[config.mk]
export PLATFORM = ihp-sg13g2
export DESIGN_NAME = imem_loader
export DESIGN_NICKNAME = d
export VERILOG_FILES = /design/src/rtl/imem_loader.sv
export SDC_FILE = /design/constraint.sdc
export NUM_CORES = 1
export LEC_CHECK = 0
export CORE_UTILIZATION = 45
export DETAILED_ROUTE_END_ITERATION = 12
export DONT_BUFFER_PORTS = 1
export HOLD_SLACK_MARGIN = 0.03
export RECOVER_POWER = 25
export SLEW_MARGIN = 30
export SYNTH_ARGS = -nofsm -noshare
export SYNTH_HDL_FRONTEND = slang
export SYNTH_SLANG_ARGS = --single-unit
[constraint.sdc]
create_clock -name clock -period 3.45 [get_ports clock]
set_input_delay 0.69 -clock clock [delete_from_list [all_inputs] [get_ports clock]]
set_output_delay 0.69 -clock clock [all_outputs]
set_load 0.01 [all_outputs]
[src/rtl/imem_loader.sv]
// Boot-time instruction-memory loader: takes a byte stream with a 16-bit word-count header,
// packs little-endian 32-bit words into imem and holds the core in reset until the image is in.
module imem_loader #(
  parameter int unsigned DEPTH  = 64,
  parameter int unsigned ADDR_W = 6
) (
  input  logic              clock,
  input  logic              reset,
  input  logic              in_valid,
  input  logic [7:0]        in_data,
  output logic              in_ready,
  input  logic              start,
  output logic              wr_en,
  output logic [ADDR_W-1:0] wr_addr,
  output logic [31:0]       wr_data,
  output logic              cpu_hold,
  output logic              done,
  output logic              error
);

  localparam logic [2:0] S_HDR_LO = 3'd0;
  localparam logic [2:0] S_HDR_HI = 3'd1;
  localparam logic [2:0] S_DATA   = 3'd2;
  localparam logic [2:0] S_FLUSH  = 3'd3;
  localparam logic [2:0] S_DONE   = 3'd4;
  localparam logic [2:0] S_ERR    = 3'd5;

  logic [2:0]        r_state,    w_state_nxt;
  logic [15:0]       r_count,    w_count_nxt;
  logic [16:0]       r_word_cnt, w_word_cnt_nxt;
  logic [1:0]        r_byte_cnt, w_byte_cnt_nxt;
  logic [23:0]       r_shift,    w_shift_nxt;
  logic              r_wr_en,    w_wr_en_nxt;
  logic [ADDR_W-1:0] r_wr_addr,  w_wr_addr_nxt;
  logic [31:0]       r_wr_data,  w_wr_data_nxt;
  logic              r_cpu_hold, w_cpu_hold_nxt;
  logic              r_done,     w_done_nxt;
  logic              r_error,    w_error_nxt;

  logic        w_accept;
  logic [15:0] w_hdr;
  logic [31:0] w_hdr_ext;
  logic [16:0] w_word_cnt_inc;

  assign in_ready       = (r_state == S_HDR_LO) || (r_state == S_HDR_HI) || (r_state == S_DATA);
  assign w_accept       = in_valid && in_ready;
  assign w_hdr          = {in_data, r_count[7:0]};
  assign w_hdr_ext      = {16'd0, w_hdr};
  assign w_word_cnt_inc = r_word_cnt + 17'd1;

  always_comb begin
    w_state_nxt    = r_state;
    w_count_nxt    = r_count;
    w_word_cnt_nxt = r_word_cnt;
    w_byte_cnt_nxt = r_byte_cnt;
    w_shift_nxt    = r_shift;
    w_wr_en_nxt    = 1'b0;
    w_wr_addr_nxt  = r_wr_addr;
    w_wr_data_nxt  = r_wr_data;
    w_cpu_hold_nxt = r_cpu_hold;
    w_done_nxt     = r_done;
    w_error_nxt    = r_error;

    case (r_state)
      S_HDR_LO: begin
        if (w_accept) begin
          w_count_nxt[7:0] = in_data;
          w_state_nxt      = S_HDR_HI;
        end
      end
      S_HDR_HI: begin
        if (w_accept) begin
          w_count_nxt = w_hdr;
          if (w_hdr_ext > DEPTH) begin
            w_state_nxt = S_ERR;
            w_error_nxt = 1'b1;
          end else if (w_hdr == 16'd0) begin
            w_state_nxt    = S_DONE;
            w_done_nxt     = 1'b1;
            w_cpu_hold_nxt = 1'b0;
          end else begin
            w_state_nxt = S_DATA;
          end
        end
      end
      S_DATA: begin
        if (w_accept) begin
          if (r_byte_cnt == 2'd3) begin
            w_wr_en_nxt    = 1'b1;
            w_wr_addr_nxt  = r_word_cnt[ADDR_W-1:0];
            w_wr_data_nxt  = {in_data, r_shift};
            w_word_cnt_nxt = w_word_cnt_inc;
            w_byte_cnt_nxt = 2'd0;
            if (w_word_cnt_inc == {1'b0, r_count}) begin
              w_state_nxt = S_FLUSH;
            end
          end else begin
            w_shift_nxt[{r_byte_cnt, 3'b000} +: 8] = in_data;
            w_byte_cnt_nxt = r_byte_cnt + 2'd1;
          end
        end
      end
      S_FLUSH: begin
        // Final strobe is visible this cycle; the core is released one cycle after it.
        w_state_nxt    = S_DONE;
        w_done_nxt     = 1'b1;
        w_cpu_hold_nxt = 1'b0;
      end
      S_DONE, S_ERR: begin
        if (start) begin
          w_state_nxt    = S_HDR_LO;
          w_done_nxt     = 1'b0;
          w_error_nxt    = 1'b0;
          w_word_cnt_nxt = 17'd0;
          w_byte_cnt_nxt = 2'd0;
          w_cpu_hold_nxt = 1'b1;
        end
      end
      default: begin
        w_state_nxt = S_HDR_LO;
      end
    endcase
  end

  always_ff @(posedge clock or negedge reset) begin
    if (!reset) begin
      r_state    <= S_HDR_LO;
      r_count    <= '0;
      r_word_cnt <= '0;
      r_byte_cnt <= '0;
      r_shift    <= '0;
      r_wr_en    <= 1'b0;
      r_wr_addr  <= '0;
      r_wr_data  <= '0;
      r_cpu_hold <= 1'b1;
      r_done     <= 1'b0;
      r_error    <= 1'b0;
    end else begin
      r_state    <= w_state_nxt;
      r_count    <= w_count_nxt;
      r_word_cnt <= w_word_cnt_nxt;
      r_byte_cnt <= w_byte_cnt_nxt;
      r_shift    <= w_shift_nxt;
      r_wr_en    <= w_wr_en_nxt;
      r_wr_addr  <= w_wr_addr_nxt;
      r_wr_data  <= w_wr_data_nxt;
      r_cpu_hold <= w_cpu_hold_nxt;
      r_done     <= w_done_nxt;
      r_error    <= w_error_nxt;
    end
  end

  assign wr_en    = r_wr_en;
  assign wr_addr  = r_wr_addr;
  assign wr_data  = r_wr_data;
  assign cpu_hold = r_cpu_hold;
  assign done     = r_done;
  assign error    = r_error;

endmodule

==> results.ini <==
[route]
detail-route-antenna-nets=0
wl_per_cell_um=32.5
drc=0
num_vias=2998
wl_metal4_um=172
wl_metal2_mm=7.18
drtIter0Drc=135
routed_wl_mm=14.1
viasPerCell=6.91
dr_wl_metal3_mm=6.76
drt_first_pass_iters=4

[critical_path]
cp.required_ps=3630
cp.arrival_ps=1910
cpMaxStageDelayCell=nand3_1
slowest_delay_ps=250
critPathTopFamily=simple AND/OR/NAND/NOR gates
cp_max_fo=8
endpoint_kind=register
crit_path_cell_trace=nor2_1, nand3_1, or2_1, buf_1, buf_1, buf_1, mux2_1
cp_common_cell=buf_1
critPathBufInv=3
critPathLaunchType=register
crit_type=reg -> reg

[cells_and_area]
multiInputGateArea_mm2=0.00332
nNetsFinal=440
fillers=1075
final_cell_mix=dfrbpq_1, mux2_1, o21ai_1
utilization_pct=47.7
antenna_cells=0
area_delta_synth_final_pct=4.64
layout_commonest_cell=dfrbpq_1
layout-drive-gt1-share_pct=4.84
regArea_mm2=0.00509

[die]
die_area_mm2=0.0311
start_util_pct=45.6
die_h_um=176
pin_count=55
std_cell_rows=37
core_mm2=0.0197
fp.dieW_um=176
tapCellCount=0

[timing]
fin_crit_ps=1740
drv_slew=0
max_freq_ghz=0.576
tns_ps=0
period_share_pct=50.3
hold_viol_final=0
tightestPinTransition_ps=690
drv_fanout=1
setup_viol=0
fin_skew_ps=8.76
maxSlewHeadroom_pct=72.5
rsz0062_at_grt=false
holdWs_ps=317

[logic_synthesis]
ys_ff_latch=104
ys_warn_count=1
post_synth.cell_area_avg_um2=20.9
syn-num-nets=443
yosys.area_share.simple_pct=11.4
yosys.area_share.xor_xnor_pct=1.93
seq_area_frac_synth_pct=56.6
synth_compound_area_share_pct=7.42
synth_comb_area_leader=multiplexers
syn-cell-area_mm2=0.00900
synth_top_flop_cell=dfrbpq_1
yosysUniqueCellTypes=32
synth.mux.area_fraction_pct=16.2
netlist_instances=431

[run]
max_cap_viol_count=0

[run_status]
violations=max-fanout violations
outcome=complete, but fails checks

[power]
p_sw_share_pct=19.0
pwr-share-seq_pct=62.3
switching_power_mw=0.766
ir_drop_v=0.00658
pwr-share-comb_pct=11.7
leakagePower_nw=709
clkPwrFrac_pct=26.0
p_int_mw=3.26
power_mw=4.03
pwr_density_cell_mw_per_mm2=428

[clock_network]
path_clk_slew_ps=30
cts_hold_buffers=0
cts_made_buffers=17
htree_levels=4
cts_root_buffer=buf_8
post-cts-setup-buffers=0
cts_tree=done
clock_path_buffers=2
insertion_delay_ps=300
cts_resized=0
clock-sinks=104

[global_route]
overflow=0
grt.total_usage_pct=6.38
grt_max_degree=105
grt_pass1_wl_mm=22.3
antenna_found_initial=0
grt_pass1_vias=3216

[placement]
numPortBuffers=0
detailed_place_hpwl_mm=10.0
place_congestion=0.515

[min_path]
hold_class=reg -> reg

==> worst reg2reg max path, stage by stage (launching register included) <==
cell and delay [ps]:
dfrbpq_1 220, nor2_1 130, nand3_1 250, or2_1 250, buf_1 180, buf_1 210, buf_1 210, mux2_1 170
==> sequential cells by signal (all words and copies together) (netlist names) <==
signal      cells
wr_en           1
error           1
r_state         3
r_word_cnt     17
r_shift        24
done            1
wr_data        32
cpu_hold        1
wr_addr         6
r_count        16
r_byte_cnt      2
==> through the flow <==
step / worst slack, ps / std cells / instance area (um2)
floorplan: 1880 / 431 / 9000
global placement: 1430 / 409 / 8630
detailed placement: 1380 / 409 / 8630
CTS: 1690 / 434 / 9420
global route: 1520 / 434 / 9420
finish: 1710 / 434 / 9420
==> synth_stat cells (all sizes together) (9+ instances only) <==
library cell / n / area share (%)
a21oi: 13 / 1.3
buf: 41 / 5.7
dfrbpq: 104 / 57
inv: 13 / 0.81
mux2: 80 / 16
nand2: 21 / 1.7
nand2b: 12 / 1.2
nand3: 9 / 0.91
nor2: 22 / 1.8
nor3: 9 / 0.91
o21ai: 45 / 4.5
xnor2: 9 / 1.5
==> metal layers <==
metal	part of all wire (%)	vias up	track usage (%)
Metal1	-	1563	-
Metal3	48	41	11.0
Metal4	1.2	0	0.0291
Metal2	51	1394	14.8
Metal5	0	-	0
==> path summary, 6_finish.rpt <==
kind	from	endpoint	depth (start not counted)	slack, ps
setup / recovery	r_state[2]	wr_data[1]	7	1710
hold / removal	r_shift[21]	wr_data[21]	1	320
setup reg to reg	r_state[2]	wr_data[1]	7	1710
hold reg to reg	r_shift[21]	wr_data[21]	1	320
max in group asynchronous	reset	r_count[7]	0	2900
min in group asynchronous	reset	wr_data[14]	0	500
==> power groups by stage <==
stage                     Combinational [mW]  Clock, mW  Sequential, mW
after global placement                 0.455          0            2.53
after global routing                   0.524       1.10            2.57
after detailed placement               0.476          0            2.53
after CTS                              0.472       1.07            2.53
final                                  0.471       1.05            2.51
after floorplan                        0.431          0            2.43
==> layout make-up <==
type                    instances  share of cell area [%]
multi-input cells             273                    35.3
clock inverters                 8                   0.462
repair buffers                 19                    1.46
flip-flops and latches        104                    54.1
inverters                      13                   0.770
clock buffers                  17                    7.95
==> logic make-up after synthesis <==
logic type	count (synthesis)
muxes	80
AOI/OAI and AO/OA	69
buffers and inverters	54
DFF	104
xor gates and xnor gates	12
and+or+nand+nor	112
Power figures use the tool's default switching activity.
